===== src/rtl/button_conditioner.sv =====
// rtl/button_conditioner.sv - per-button synchroniser, debouncer and press/hold/repeat event generator
module button_conditioner #(
    parameter int NUM_BTN         = 5,
    parameter int SYNC_STAGES     = 2,
    parameter int DEBOUNCE_CYCLES = 1_000_000,
    parameter int HOLD_CYCLES     = 15_000_000,
    parameter int REPEAT_CYCLES   = 25_000_000
) (
    input  logic               clk,
    input  logic               reset,
    input  logic [NUM_BTN-1:0] btn_raw,
    output logic [NUM_BTN-1:0] btn_level,
    output logic [NUM_BTN-1:0] btn_press,
    output logic [NUM_BTN-1:0] btn_release,
    output logic [NUM_BTN-1:0] btn_hold,
    output logic [NUM_BTN-1:0] btn_repeat
);

    // Debounce counter only ever reaches DEBOUNCE_CYCLES-1 before it is cleared.
    localparam int DEB_W = (DEBOUNCE_CYCLES < 1) ? 1 : $clog2(DEBOUNCE_CYCLES + 1);
    localparam logic [DEB_W-1:0] DEB_LAST = DEB_W'(DEBOUNCE_CYCLES - 1);

    // One counter serves both the hold and the repeat interval, so size it for the larger one.
    localparam int HLD_LIMIT = (HOLD_CYCLES > REPEAT_CYCLES) ? HOLD_CYCLES : REPEAT_CYCLES;
    localparam int HLD_W     = (HLD_LIMIT < 1) ? 1 : $clog2(HLD_LIMIT + 1);
    localparam logic [HLD_W-1:0] HOLD_LAST   = HLD_W'(HOLD_CYCLES - 1);
    localparam logic [HLD_W-1:0] REPEAT_LAST = HLD_W'(REPEAT_CYCLES - 1);
    localparam logic [HLD_W-1:0] HLD_MAX     = {HLD_W{1'b1}};

    typedef enum logic [1:0] {
        ST_IDLE    = 2'd0,
        ST_PRESSED = 2'd1,
        ST_HELD    = 2'd2
    } state_t;

    for (genvar i = 0; i < NUM_BTN; i++) begin : g_ch

        logic [SYNC_STAGES-1:0] sync_q;
        logic                   sync_bit;
        logic [DEB_W-1:0]       deb_cnt;
        logic                   level_q;
        logic                   settle;
        logic                   rise_now;
        logic                   fall_now;
        logic                   press_q;
        logic                   release_q;

        state_t                 state_q;
        state_t                 state_d;
        logic [HLD_W-1:0]       hold_cnt_q;
        logic [HLD_W-1:0]       hold_cnt_d;
        logic [HLD_W-1:0]       hold_cnt_inc;
        logic                   hold_d;
        logic                   repeat_d;
        logic                   hold_q;
        logic                   repeat_q;

        // Metastability chain: the raw pin enters at bit 0, the settled value leaves at the top bit.
        always_ff @(posedge clk or negedge reset) begin
            if (!reset) begin
                sync_q <= '0;
            end else begin
                sync_q <= {sync_q[SYNC_STAGES-2:0], btn_raw[i]};
            end
        end

        assign sync_bit = sync_q[SYNC_STAGES-1];

        // The level flips on the edge where a mismatch has survived DEBOUNCE_CYCLES consecutive cycles.
        assign settle   = (sync_bit != level_q) && (deb_cnt == DEB_LAST);
        assign rise_now = settle &  sync_bit;
        assign fall_now = settle & ~sync_bit;

        // Debounce counter and debounced level; any return to the current level restarts the count.
        always_ff @(posedge clk or negedge reset) begin
            if (!reset) begin
                deb_cnt <= '0;
                level_q <= 1'b0;
            end else if (sync_bit == level_q) begin
                deb_cnt <= '0;
            end else if (deb_cnt == DEB_LAST) begin
                deb_cnt <= '0;
                level_q <= sync_bit;
            end else begin
                deb_cnt <= deb_cnt + DEB_W'(1);
            end
        end

        // Edge pulses are registered alongside the level so they appear in its first new cycle.
        always_ff @(posedge clk or negedge reset) begin
            if (!reset) begin
                press_q   <= 1'b0;
                release_q <= 1'b0;
            end else begin
                press_q   <= rise_now;
                release_q <= fall_now;
            end
        end

        assign hold_cnt_inc = (hold_cnt_q == HLD_MAX) ? hold_cnt_q : hold_cnt_q + HLD_W'(1);

        // Hold/repeat sequencing; a release on the same edge wins over a pending hold or repeat.
        always_comb begin
            state_d    = state_q;
            hold_cnt_d = hold_cnt_inc;
            hold_d     = 1'b0;
            repeat_d   = 1'b0;
            case (state_q)
                ST_IDLE: begin
                    hold_cnt_d = '0;
                    if (rise_now) begin
                        state_d = ST_PRESSED;
                    end
                end
                ST_PRESSED: begin
                    if (fall_now) begin
                        state_d    = ST_IDLE;
                        hold_cnt_d = '0;
                    end else if (hold_cnt_q == HOLD_LAST) begin
                        state_d    = ST_HELD;
                        hold_cnt_d = '0;
                        hold_d     = 1'b1;
                    end
                end
                ST_HELD: begin
                    if (fall_now) begin
                        state_d    = ST_IDLE;
                        hold_cnt_d = '0;
                    end else if (hold_cnt_q == REPEAT_LAST) begin
                        hold_cnt_d = '0;
                        repeat_d   = 1'b1;
                    end
                end
                default: begin
                    state_d    = ST_IDLE;
                    hold_cnt_d = '0;
                end
            endcase
        end

        // State, interval counter and registered hold/repeat pulses.
        always_ff @(posedge clk or negedge reset) begin
            if (!reset) begin
                state_q    <= ST_IDLE;
                hold_cnt_q <= '0;
                hold_q     <= 1'b0;
                repeat_q   <= 1'b0;
            end else begin
                state_q    <= state_d;
                hold_cnt_q <= hold_cnt_d;
                hold_q     <= hold_d;
                repeat_q   <= repeat_d;
            end
        end

        assign btn_level[i]   = level_q;
        assign btn_press[i]   = press_q;
        assign btn_release[i] = release_q;
        assign btn_hold[i]    = hold_q;
        assign btn_repeat[i]  = repeat_q;
    end

endmodule


===== config.mk =====
export PLATFORM = ihp-sg13g2
export DESIGN_NAME = button_conditioner
export DESIGN_NICKNAME = d
export VERILOG_FILES = /design/src/rtl/button_conditioner.sv
export SDC_FILE = /design/constraint.sdc
export NUM_CORES = 1
export LEC_CHECK = 0
export BUFFER_PORTS_ARGS = -buffer_cell sg13g2_buf_2
export CORE_MARGIN = 17
export CORE_UTILIZATION = 55
export DETAILED_ROUTE_END_ITERATION = 10
export GPL_TIMING_DRIVEN = 0
export PLACE_DENSITY = 0.75
export SLEW_MARGIN = 20
export SYNTH_ARGS = -nofsm -noshare
export SYNTH_HDL_FRONTEND = slang
export SYNTH_SLANG_ARGS = --single-unit
export TNS_END_PERCENT = 10

===== constraint.sdc =====
create_clock -name clk -period 2.2 [get_ports clk]
set_clock_uncertainty 0.15 [all_clocks]
set_input_delay 0.33 -clock clk [delete_from_list [all_inputs] [get_ports clk]]
set_output_delay 0.33 -clock clk [all_outputs]
set_load 0.005 [all_outputs]

==> metrics.md, run 1 <==
| Metric | Value |
|---|---|
| Die X | `248 µm` |
| CP top delay family | `buffers and inverters` |
| Hold Fails Final Rpt | `0` |
| Synth cell types | `34` |
| Mean Syn Cell Area | `17.6 µm²` |
| Total number of yosys warnings | `1` |
| Wirelength, routed | `39.8 mm` |
| Worst-Skew Late Latency | `a little over 0.3 ns` |
| Avg WL per Cell | `24.8 µm` |
| CTS tree | `done` |
| Max-cap viol count | `0` |
| Initial Utilization | `0.558` |
| Most frequent cells in the layout | `dfrbpq_1, buf_1, nor2_1` |
| CP endpoint kind | `flip-flop` |
| Cell Pwr Density | `396 nW/µm²` |
| CP Buf/Inv Count | `6` |
| Number of I/O port buffers | `31` |
| Largest cells by area after synthesis | `dfrbpq_1, xor2_1, xnor2_1` |
| Most numerous cell on the critical path | `buf_1` |
| Die footprint | `61700 µm²` |
| I/O pins | `32` |
| P&R area growth vs syn | `11.8%` |
| Largest net degree at the start of global routing | `9` |
| Congestion Overflow GR | `0` |
| Metal4 Wirelength | `1.01 mm` |
| Leading area contributor after synthesis | `dfrbpq_1` |
| CTS buffer count | `43` |
| CTS Sinks | `270` |
| RSZ-0062 raised after global routing | `false` |
| Antenna Nets Post-Route | `0` |
| Floorplan row count | `56` |
| Post-DP Area | `26200 µm²` |
| Clock buffer depth | `3` |
| Cell Area, Synth | `25300 µm²` |
| GR Util All Layers | `0.0854` |
| CP max-delay cell | `dfrbpq_1` |
| Nets | `1608` |
| Final setup fails | `0` |
| Clock root cell | `buf_8` |
| Slew margin rel. | `0.823` |
| Worst EP arrival | `between 2 and 2.5 ns` |
| Register area share after synthesis | `0.523` |
| Commonest non-fill, non-tap cell in the layout | `dfrbpq_1` |
| Reg clk slew, reported paths | `0.03 ns` |
| DRC Markers | `0` |
| Routed wl Metal3 | `17.4 mm` |
| 1st-pass router iterations | `5` |
| Core Area | `45300 µm²` |
| Worst setup SP type | `flip-flop` |
| Finished Cell Area | `28300 µm²` |
| Global placement routability congestion | `0.458` |
| Vias in the first global route | `10900` |
| Final worst path period share | `0.920` |
| Via density | `6.63` |
| Yosys reg bits | `270` |
| Worst slew pin tran | `0.443 ns` |
| Required time worst endpoint | `2.21 ns` |
| Hold Crit Class | `reg2reg` |
| Proportion of netlist area held by the largest area contributor | `0.523` |
| Mapped Cells | `1439` |
| Final HPWL DP | `approximately 29 mm` |
| TNS Setup | `0 ns` |
| Initial antenna violation count | `0` |
| Final slew viol count | `0` |
| Die Y | `between 200 and 250 µm` |
| Number of DRC markers in iteration 0 | `673` |
| Vias | `about 11000` |
| Crit-path max FO | `8` |
| Minimum clock period | `2.03 ns` |
| Delay of the slowest cell on the worst path | `0.22 ns` |
| Metal2 WL | `about 21 mm` |
| Max-fanout violation count | `0` |
| Maximum vdd drop | `8.87 mV` |
| FMAX | `494 MHz` |
| Routing usage on Metal3 | `0.134` |
| GR Util Metal2 | `0.215` |
| GRT Max-Usage Layer | `Metal2` |
| Post-Syn Nets | `approximately 1400` |
| Main flop type after synthesis | `dfrbpq_1` |
| Share of cells above drive strength 1 | `0.0859` |
| H-tree depth | `3` |
| # Taps | `0` |
| Filler Cells Inserted | `between 2000 and 2500` |
| Leak | `1230 nW` |
| First-pass GRT wire length | `66.7 mm` |
| Global Route Metal4 Usage | `0.000352` |
| Inserted Diodes | `0` |
| Crit Path Class | `reg2reg` |
| Outcome | `completed` |
| Worst path cell trace | `nand4_1, buf_1, nor4_2, buf_2, buf_1, nand2_1, or3_1, buf_4, buf_4, buf_1, a221oi_1` |
==> where the power goes <==
part | total (mW) | switching [mW] | internal (mW)
clock network | 4.39 | 1.45 | 2.93
logic | 0.142 | 0.102 | 0.0398
registers | 6.69 | 0.0169 | 6.67
==> path summary, 6_finish.rpt <==
path                                                       from                                to  slack [ns]  cells past startpoint
max in group asynchronous                                 reset      g_ch[4].deb_cnt[2]$_DFF_PN0_        0.71                      6
min in group asynchronous                                 reset      g_ch[1].deb_cnt[9]$_DFF_PN0_        0.41                      3
worst max-delay path            g_ch[3].hold_cnt_q[0]$_DFF_PN0_  g_ch[3].hold_cnt_q[21]$_DFF_PN0_        0.17                     11
worst min register to register      g_ch[1].sync_q[0]$_DFF_PN0_       g_ch[1].sync_q[1]$_DFF_PN0_        0.04                      0
worst max register to register  g_ch[3].hold_cnt_q[0]$_DFF_PN0_  g_ch[3].hold_cnt_q[21]$_DFF_PN0_        0.17                     11
worst min-delay path                g_ch[1].sync_q[0]$_DFF_PN0_       g_ch[1].sync_q[1]$_DFF_PN0_        0.04                      0
==> repair_timing <==
item / in CTS / in global routing
hold buffers: 5 / 0
setup buffers: 0 / 0
resized for setup: 0 / 1
hold endpoints to repair: 5 / 0
setup endpoints to repair: 0 / 1
==> layout make-up <==
cell class	instances	area, µm²	area share
clock inverters	1	7.26	0.000256
plain buffers	136	1220	0.0430
repair buffers	117	951	0.0336
inverters	44	240	0.00846
flip-flops and latches	270	13200	0.467
multi-input cells	989	10600	0.376
clock buffers	49	2030	0.0716
==> state kept, by name (all words and copies together) (netlist names) <==
| name | count |
|---|---|
| g_ch.hold_q | 5 |
| g_ch.sync_q | 10 |
| g_ch.deb_cnt | 100 |
| g_ch.level_q | 5 |
| g_ch.repeat_q | 5 |
| g_ch.state_q | 10 |
| g_ch.release_q | 5 |
| g_ch.hold_cnt_q | 125 |
| g_ch.press_q | 5 |
==> per-layer routing <==
metal   vias to the layer above  share of wire
Metal2                     4903           0.54
Metal5                        -              0
Metal4                        0          0.025
Metal1                     5539              -
Metal3                      200           0.44
==> per-stage QoR <==
| stage | util | power (mW) | setup slack [ns] | hold WS (ns) | cells |
|---|---|---|---|---|---|
| after floorplan | - | 6.78 | 0.673 | 0.0336 | 1439 |
| after global placement | 0.565 | 6.91 | -1.88 | 0.0342 | 1470 |
| after detailed placement | 0.578 | 6.89 | 0.183 | 0.0342 | 1551 |
| after CTS | 0.624 | 11.3 | 0.129 | 0.0380 | 1606 |
| after global routing | 0.624 | 11.5 | 0.0594 | 0.0411 | 1606 |
| final | 0.624 | 11.2 | 0.175 | 0.0411 | 1606 |
==> cells by family (layout without fill, tap and decap cells) <==
| family | after synthesis | in the layout | share of synthesized area |
|---|---|---|---|
| AND/OR/NAND/NOR | 631 | 631 | 0.235 |
| flip-flops | 270 | 270 | 0.523 |
| XOR/XNOR | 186 | 186 | 0.107 |
| buffers and inverters | 180 | 347 | 0.0575 |
| AO/OA/AOI/OAI | 166 | 166 | 0.0740 |
| multiplexers | 6 | 6 | 0.00430 |
==> synthesized netlist by cell type, types with 34 or more instances <==
master / count
a21oi_1: 81
a221oi_1: 57
buf_1: 93
dfrbpq_1: 270
inv_1: 44
nand2_1: 88
nand3_1: 68
nand4_1: 77
nor2_1: 143
nor3_1: 34
nor4_1: 44
xnor2_1: 92
xor2_1: 94
Power figures use the tool's default switching activity.
==> run 2: changes to the inputs <==
- ABC_AREA: not set -> 1
- PLACE_DENSITY: 0.75 -> 0.76
==> run 2 against run 1 <==
Non-clock buffer count rose by 18; critical endpoint is now g_ch[4].hold_cnt_q[9]$_DFF_PN0_; first-iteration DRC count fell by 15%; clock power barely moved; sequential power barely moved; sequential share of layout area rose by 1.2 points; cell count rose by 6.4%; largest power group unchanged.
==> metrics.md, run 2 <==
| Metric | Value |
|---|---|
| Outcome | `completed (unchanged)` |
| Number of DRC markers in iteration 0 | `569 (was 673)` |
| Reg clk slew, reported paths | `0.03 ns (about the same)` |
| Min-delay src | `g_ch[1].sync_q[0]$_DFF_PN0_ (unchanged)` |
| # Taps | `0 (unchanged)` |
| Number of I/O port buffers | `31 (unchanged)` |
| Wirelength, routed | `37.5 mm (was 39.8 mm)` |
| Hold path endpoint | `g_ch[1].sync_q[1]$_DFF_PN0_ (unchanged)` |
| Avg WL per Cell | `22.0 µm (was 24.8 µm)` |
| Vias in the first global route | `10200 (was 10900)` |
| Worst Setup SP | `g_ch[4].hold_cnt_q[0]$_DFF_PN0_ (was g_ch[3].hold_cnt_q[0]$_DFF_PN0_)` |
| CP Buf/Inv Count | `4 (was 6)` |
| Post-Syn Nets | `1444 (was 1446)` |
| Max-cap viol count | `0 (unchanged)` |
| Worst slew pin tran | `0.437 ns (was 0.443 ns)` |
| Mapped Cells | `1437 (was 1439)` |
| Congestion Overflow GR | `0 (unchanged)` |
| Slew margin rel. | `0.826 (was 0.823)` |
| Total number of yosys warnings | `1 (unchanged)` |
| Mean Syn Cell Area | `16.3 µm² (was 17.6 µm²)` |
| Synth cell types | `28 (was 34)` |
| Final setup fails | `0 (unchanged)` |
| Die X | `240 µm (was 248 µm)` |
| GR Util All Layers | `0.0830 (was 0.0854)` |
| H-tree depth | `3 (unchanged)` |
| Worst setup SP type | `flip-flop (unchanged)` |
| Clock root cell | `buf_8 (unchanged)` |
| Post-DP Area | `24100 µm² (was 26200 µm²)` |
| Leading area contributor after synthesis | `dfrbpq_1 (unchanged)` |
| CP endpoint kind | `flip-flop (unchanged)` |
| Hold Crit Depth | `0 (unchanged)` |
| Clock buffer depth | `3 (unchanged)` |
| Final worst path period share | `0.992 (was 0.920)` |
| Nets | `1710 (was 1608)` |
| Worst-Skew Late Latency | `0.31 ns (about the same)` |
| Filler Cells Inserted | `1928 (was 2174)` |
| Largest cells by area after synthesis | `dfrbpq_1, nor2_1, a21oi_1 (was dfrbpq_1, xor2_1, xnor2_1)` |
| Antenna Nets Post-Route | `0 (unchanged)` |
| I/O pins | `32 (unchanged)` |
| Hold Crit Class | `reg2reg (unchanged)` |
| Final slew viol count | `0 (unchanged)` |
| Core Area | `41900 µm² (was 45300 µm²)` |
| FMAX | `458 MHz (was 494 MHz)` |
| Main flop type after synthesis | `dfrbpq_1 (unchanged)` |
| Cell Pwr Density | `405 nW/µm² (was 396 nW/µm²)` |
| Via density | `6.10 (was 6.63)` |
| Register area share after synthesis | `0.566 (was 0.523)` |
| Worst path cell trace | `nand3_1, buf_1, nor2_2, nand2_2, nor2_2, nand2_2, nor3_2, nand4_1, nor2_2, nand2_2, nor2_2, nand3_1, nor2_2, nand3_1, buf_4, buf_8, buf_16, a21oi_2 (was nand4_1, buf_1, nor4_2, buf_2, buf_1, nand2_1, or3_1, buf_4, buf_4, buf_1, a221oi_1)` |
| CTS tree | `done (unchanged)` |
| Commonest non-fill, non-tap cell in the layout | `dfrbpq_1 (unchanged)` |
| Hold Fails Final Rpt | `0 (unchanged)` |
| Most numerous cell on the critical path | `nor2_2 (was buf_1)` |
| Global placement routability congestion | `0.463 (was 0.458)` |
| P&R area growth vs syn | `18.2% (was 11.8%)` |
| Most frequent cells in the layout | `dfrbpq_1, buf_1, inv_1 (was dfrbpq_1, buf_1, nor2_1)` |
| Biggest regs | `g_ch.hold_cnt_q (125), g_ch.deb_cnt (100) (unchanged)` |
| Worst r2r dst | `g_ch[4].hold_cnt_q[9]$_DFF_PN0_ (was g_ch[3].hold_cnt_q[21]$_DFF_PN0_)` |
| Vias | `10400 (was 10600)` |
| Initial Utilization | `0.557 (was 0.558)` |
| R2r startpoint | `g_ch[4].hold_cnt_q[0]$_DFF_PN0_ (was g_ch[3].hold_cnt_q[0]$_DFF_PN0_)` |
| Floorplan row count | `54 (was 56)` |
| First-pass GRT wire length | `60.3 mm (was 66.7 mm)` |
| Cell Area, Synth | `23400 µm² (was 25300 µm²)` |
| Crit Path Class | `reg2reg (unchanged)` |
| CP max-delay cell | `dfrbpq_2 (was dfrbpq_1)` |
| Inserted Diodes | `0 (unchanged)` |
| Max FFs per register | `125 (unchanged)` |
| Yosys reg bits | `270 (unchanged)` |
| Delay of the slowest cell on the worst path | `0.18 ns (was 0.22 ns)` |
| Worst EP arrival | `2.20 ns (was 2.03 ns)` |
| Synth cell count leaders | `dfrbpq_1, inv_1, nor2_1, nand2_1, a21oi_1 (was dfrbpq_1, nor2_1, xor2_1, buf_1, xnor2_1)` |
| Crit-path max FO | `8 (unchanged)` |
| Count leader, synth | `dfrbpq_1 (unchanged)` |
| Top reg by flops | `g_ch.hold_cnt_q (unchanged)` |
| Minimum clock period | `2.18 ns (was 2.03 ns)` |
| Share of cells above drive strength 1 | `0.145 (was 0.0859)` |
| R2R Setup Slk | `0.02 ns (was 0.17 ns)` |
| 1st-pass router iterations | `5 (unchanged)` |
| R2R cell count | `18 (was 11)` |
| RSZ-0062 raised after global routing | `true (was false)` |
| Max-fanout violation count | `0 (unchanged)` |
| Required time worst endpoint | `2.22 ns (was 2.21 ns)` |
| Tot Pwr | `11.2 mW (about the same)` |
| Leak | `1070 nW (was 1230 nW)` |
| Proportion of netlist area held by the largest area contributor | `0.566 (was 0.523)` |
| Final HPWL DP | `25.5 mm (was 28.8 mm)` |
| WHS | `0.0424 ns (was 0.0411 ns)` |
| Die footprint | `57700 µm² (was 61700 µm²)` |
| Initial antenna violation count | `0 (unchanged)` |
| CTS buffer count | `43 (unchanged)` |
| Maximum vdd drop | `4.94 mV (was 8.87 mV)` |
| Die Y | `240 µm (was 248 µm)` |
| CTS Sinks | `270 (unchanged)` |
| DRC Markers | `0 (unchanged)` |
| Largest net degree at the start of global routing | `9 (unchanged)` |
| CP top delay family | `simple AND/OR/NAND/NOR gates (was buffers and inverters)` |
| Finished Cell Area | `27600 µm² (was 28300 µm²)` |
run 2: cell types whose count changed after synthesis, moves of 40 or more:
cell / delta
nand2_1: +55
a21oi_1: +53
xor2_1: -85
nor2_1: +40
nor3_1: +91
a221oi_1: -57
buf_1: -57
inv_1: +158
nand4_1: -40
run 2: cell type report:
class                           count  area (µm²)  share of cell area
Sequential cell                   270       13200               0.479
Clock buffer                       49        2030              0.0733
Timing Repair Buffer              221        1900              0.0688
Inverter                          203        1110              0.0401
Multi-Input combinational cell    914        8830               0.320
Buffer                             50         510              0.0185
Clock inverter                      1        7.26            0.000263
run 2: worst reg2reg max path, delay by kind of cell, from the launching register on:
| kind | cells | stage delay [ns] |
|---|---|---|
| AOI/OAI and AO/OA | 1 | 0.07 |
| buffers and inverters | 4 | 0.39 |
| DFF | 1 | 0.18 |
| and+or+nand+nor | 13 | 1.27 |
run 2: kinds of logic after synthesis:
group	synth area share
simple gates	0.251
compound gates	0.0642
buf+inv	0.0691
xor+xnor	0.0497
flops	0.566
run 2: what timing repair did:
item,CTS,global route
gates resized for setup,23,89
setup buffers,70,60
hold buffers,5,0
endpoints found under the hold margin,5,0
setup endpoints to repair,116,142
pin swaps,28,56
run 2: power breakdown:
part	total (mW)	internal (mW)	switching (mW)
Sequential	6.68	6.67	0.00920
Clock	4.38	2.93	1.44
Combinational	0.134	0.0358	0.0982
run 2: routing by layer:
| layer | vias up | global-route usage | share of wire | routed length (µm) |
|---|---|---|---|---|
| Metal5 | - | 0 | 0.00064 | 24 |
| Metal4 | 5 | 0.00189 | 0.033 | 1250 |
| Metal3 | 218 | 0.122 | 0.39 | 14800 |
| Metal2 | 4781 | 0.219 | 0.57 | 21500 |
| Metal1 | 5408 | - | - | - |
run 2: worst max path at each step:
stage | end | slack [ns] | depth (start not counted)
6_report | g_ch[4].hold_cnt_q[9]$_DFF_PN0_ | 0.02 | 18
3_5_place_dp | g_ch[4].hold_cnt_q[10]$_DFF_PN0_ | -0.35 | 17
2_1_floorplan | g_ch[4].hold_cnt_q[10]$_DFF_PN0_ | 0.17 | 16
5_1_grt | g_ch[4].hold_cnt_q[6]$_DFF_PN0_ | -0.14 | 18
3_3_place_gp | g_ch[4].hold_cnt_q[24]$_DFF_PN0_ | -1.82 | 1
4_1_cts | g_ch[4].hold_cnt_q[3]$_DFF_PN0_ | -0.007 | 28
run 2: through the flow:
step | setup TNS (ns) | util | setup WS, ns | instances
2_1_floorplan | 0 | - | 0.170 | 1437
3_3_place_gp | -466.79 | 0.564 | -1.82 | 1468
3_5_place_dp | -24.99 | 0.575 | -0.346 | 1533
4_1_cts | -0.00678 | 0.639 | -0.00678 | 1656
5_1_grt | -3.75 | 0.659 | -0.144 | 1708
6_report | 0 | 0.659 | 0.0177 | 1708
==> run 3: changes to the inputs <==
--- a/config.mk
+++ b/config.mk
@@ -9,3 +9,3 @@
 export BUFFER_PORTS_ARGS = -buffer_cell sg13g2_buf_2
-export CORE_MARGIN = 17
+export CORE_MARGIN = 20
 export CORE_UTILIZATION = 55
==> constraint.sdc (replaced) <==
create_clock -name clk -period 2.2 [get_ports clk]
set_clock_uncertainty 0.15 [all_clocks]
set_input_delay 0.55 -clock clk [delete_from_list [all_inputs] [get_ports clk]]
set_output_delay 0.55 -clock clk [all_outputs]
set_load 0.005 [all_outputs]
==> run 3 against run 2 <==
Cell area about the same; clock power about the same; highest routed layer is now Metal4; core utilization up 1.2 points; via count up 0.32%; largest cell class unchanged; global-route usage decreased by 0.16 points; sequential share of layout area about the same; critical path type unchanged.
==> metrics.md, run 3 (synthesized netlist as in run 2, its figures left out) <==
| Metric | Value |
|---|---|
| Core Area | `41300 µm² (was 41900 µm²)` |
| DRC Markers | `0 (unchanged)` |
| Setup crit end | `g_ch[4].hold_cnt_q[22]$_DFF_PN0_ (was g_ch[4].hold_cnt_q[9]$_DFF_PN0_)` |
| Die X | `246 µm (was 240 µm)` |
| Max-fanout violation count | `0 (unchanged)` |
| Metal4 Wirelength | `1.66 mm (was 1.25 mm)` |
| Worst slew pin tran | `0.330 ns (was 0.437 ns)` |
| Finished Cell Area | `27700 µm² (was 27600 µm²)` |
| Largest net degree at the start of global routing | `9 (unchanged)` |
| Worst path cell trace | `nand3_1, nor2_2, nand2_2, nor2_2, nand2_2, nor3_2, nand4_1, buf_1, nor2_2, nand2_2, nor2_2, nand3_1, buf_1, buf_1, buf_1, buf_1, buf_1, buf_1, xnor2_1, a21oi_1 (was nand3_1, buf_1, nor2_2, nand2_2, nor2_2, nand2_2, nor3_2, nand4_1, nor2_2, nand2_2, nor2_2, nand3_1, nor2_2, nand3_1, buf_4, buf_8, buf_16, a21oi_2)` |
| Crit-path max FO | `3 (was 8)` |
| Number of I/O port buffers | `31 (unchanged)` |
| 1st-pass router iterations | `5 (unchanged)` |
| Delay of the slowest cell on the worst path | `0.19 ns (was 0.18 ns)` |
| Reg clk slew, reported paths | `0.03 ns (about the same)` |
| Inserted Diodes | `0 (unchanged)` |
| Worst-Skew Late Latency | `0.30 ns (was 0.31 ns)` |
| Top reg by flops | `g_ch.hold_cnt_q (unchanged)` |
| Die footprint | `60600 µm² (was 57700 µm²)` |
| # Taps | `0 (unchanged)` |
| Slew margin rel. | `0.869 (was 0.826)` |
| Nets | `1720 (was 1710)` |
| Global placement routability congestion | `0.471 (was 0.463)` |
| Required time worst endpoint | `2.23 ns (was 2.22 ns)` |
| Tot Pwr | `11.2 mW (about the same)` |
| Crit Path Class | `reg2reg (unchanged)` |
| RSZ-0062 raised after global routing | `true (unchanged)` |
| CTS tree | `done (unchanged)` |
| Via density | `6.08 (was 6.10)` |
| R2R cell count | `20 (was 18)` |
| Placed Cells | `1535 (was 1533)` |
| Clock buffer depth | `3 (unchanged)` |
| Most frequent cells in the layout | `dfrbpq_1, buf_1, inv_1 (unchanged)` |
| Wirelength, routed | `38.5 mm (was 37.5 mm)` |
| R2r startpoint | `g_ch[4].hold_cnt_q[0]$_DFF_PN0_ (unchanged)` |
| Final slew viol count | `0 (unchanged)` |
| Max-cap viol count | `0 (unchanged)` |
| Post-DP Area | `24100 µm² (about the same)` |
| Number of DRC markers in iteration 0 | `716 (was 569)` |
| Worst Setup SP | `g_ch[4].hold_cnt_q[0]$_DFF_PN0_ (unchanged)` |
| Routed wl Metal3 | `15.3 mm (was 14.8 mm)` |
| Share of cells above drive strength 1 | `0.148 (was 0.145)` |
| Vias | `10400 (about the same)` |
| H-tree depth | `3 (unchanged)` |
| Maximum vdd drop | `4.34 mV (was 4.94 mV)` |
| Avg WL per Cell | `22.4 µm (was 22.0 µm)` |
| CTS buffer count | `43 (unchanged)` |
| Post-route insts no fill | `1718 (was 1708)` |
| P&R area growth vs syn | `18.4% (was 18.2%)` |
| Hold Crit Depth | `0 (unchanged)` |
| CP Buf/Inv Count | `7 (was 4)` |
| Leak | `1020 nW (was 1070 nW)` |
| Floorplan row count | `53 (was 54)` |
| Final HPWL DP | `25.7 mm (was 25.5 mm)` |
| Worst EP arrival | `2.19 ns (was 2.20 ns)` |
| Biggest regs | `g_ch.hold_cnt_q (125), g_ch.deb_cnt (100) (unchanged)` |
| Commonest non-fill, non-tap cell in the layout | `dfrbpq_1 (unchanged)` |
| Outcome | `completed (unchanged)` |
| Worst setup SP type | `flip-flop (unchanged)` |
| Congestion Overflow GR | `0 (unchanged)` |
| FMAX | `463 MHz (was 458 MHz)` |
| Clock root cell | `buf_8 (unchanged)` |
| Metal2 WL | `21.6 mm (was 21.5 mm)` |
| Initial antenna violation count | `0 (unchanged)` |
| I/O pins | `32 (unchanged)` |
| Cell Pwr Density | `404 nW/µm² (was 405 nW/µm²)` |
| Hold buffers post-CTS | `0 (was 5)` |
| Max FFs per register | `125 (unchanged)` |
| Hold Fails Final Rpt | `0 (unchanged)` |
| Filler Cells Inserted | `1878 (was 1928)` |
| WHS | `0.0410 ns (was 0.0424 ns)` |
| Antenna Nets Post-Route | `0 (unchanged)` |
| R2R Setup Slk | `0.04 ns (was 0.02 ns)` |
| CP max-delay cell | `dfrbpq_2 (unchanged)` |
| Final setup fails | `0 (unchanged)` |
| GR Util All Layers | `0.0814 (was 0.0830)` |
| Vias in the first global route | `10200 (about the same)` |
| Hold Crit Class | `reg2reg (unchanged)` |
| CP endpoint kind | `flip-flop (unchanged)` |
| Die Y | `246 µm (was 240 µm)` |
| Minimum clock period | `2.16 ns (was 2.18 ns)` |
| First-pass GRT wire length | `61.9 mm (was 60.3 mm)` |
| CP Depth | `20 (was 18)` |
| Most numerous cell on the critical path | `buf_1 (was nor2_2)` |
| Final worst path period share | `0.982 (was 0.992)` |
| CTS Sinks | `270 (unchanged)` |
| Initial Utilization | `0.567 (was 0.557)` |
| Worst r2r dst | `g_ch[4].hold_cnt_q[22]$_DFF_PN0_ (was g_ch[4].hold_cnt_q[9]$_DFF_PN0_)` |
| CP top delay family | `simple AND/OR/NAND/NOR gates (unchanged)` |
-- run 3: cell types whose count changed in the layout (fill, tap and decap cells not counted), moves of 3 or more --
cell / delta
nor2_1: -5
nor3_2: +4
nand2_2: +4
nor2_2: +5
nand2_1: -4
buf_8: -3
nor3_1: -4
dlygate4sd3_1: -5
buf_1: +12
a21oi_1: +12
buf_4: +4
a21oi_2: -12
-- run 3: report_power, final --
part	total, mW	internal (mW)	switching (mW)
clock network	4.37	2.93	1.44
registers	6.68	6.67	0.00985
logic	0.130	0.0318	0.0978
total	11.2	9.63	1.55
-- run 3: area by class of cell --
type / instances / area [µm²] / area share
sequential: 270 / 13200 / 0.479
buffer: 50 / 510 / 0.0184
multi-input combinational: 914 / 8850 / 0.320
clock inverter: 1 / 7.26 / 0.000262
timing repair buffer: 231 / 1910 / 0.0691
inverter: 203 / 1110 / 0.0401
clock buffer: 49 / 2030 / 0.0733
-- run 3: worst min-delay path by stage --
stage / to / slack (ns) / start
floorplan: g_ch[0].sync_q[1]$_DFF_PN0_ / 0.03 / g_ch[0].sync_q[0]$_DFF_PN0_
global placement: g_ch[4].sync_q[1]$_DFF_PN0_ / 0.03 / g_ch[4].sync_q[0]$_DFF_PN0_
detailed placement: g_ch[4].sync_q[1]$_DFF_PN0_ / 0.03 / g_ch[4].sync_q[0]$_DFF_PN0_
CTS: g_ch[4].sync_q[1]$_DFF_PN0_ / 0.04 / g_ch[4].sync_q[0]$_DFF_PN0_
global route: g_ch[2].sync_q[1]$_DFF_PN0_ / 0.04 / g_ch[2].sync_q[0]$_DFF_PN0_
finish: g_ch[4].sync_q[1]$_DFF_PN0_ / 0.04 / g_ch[4].sync_q[0]$_DFF_PN0_
-- run 3: metrics by stage --
stage	util	TNS (ns)	setup WS, ns
2_1_floorplan	-	0	0.170
3_3_place_gp	0.573	-524.19	-2.03
3_5_place_dp	0.585	-24.37	-0.368
4_1_cts	0.652	-0.0532	-0.0395
5_1_grt	0.670	-2.05	-0.112
6_report	0.670	0	0.0398
-- run 3: layer usage --
| layer | track usage | part of all wire | vias up |
|---|---|---|---|
| Metal1 | - | - | 5436 |
| Metal2 | 0.216 | 0.56 | 4732 |
| Metal3 | 0.118 | 0.40 | 277 |
| Metal4 | 0.00307 | 0.043 | 0 |
| Metal5 | 0 | 0 | - |
-- run 3: timing repair --
item | CTS | global route
resized for setup | 26 | 89
setup endpoints to repair | 115 | 147
pin swaps | 24 | 54
setup buffers | 97 | 58
hold endpoints to repair | 0 | 0
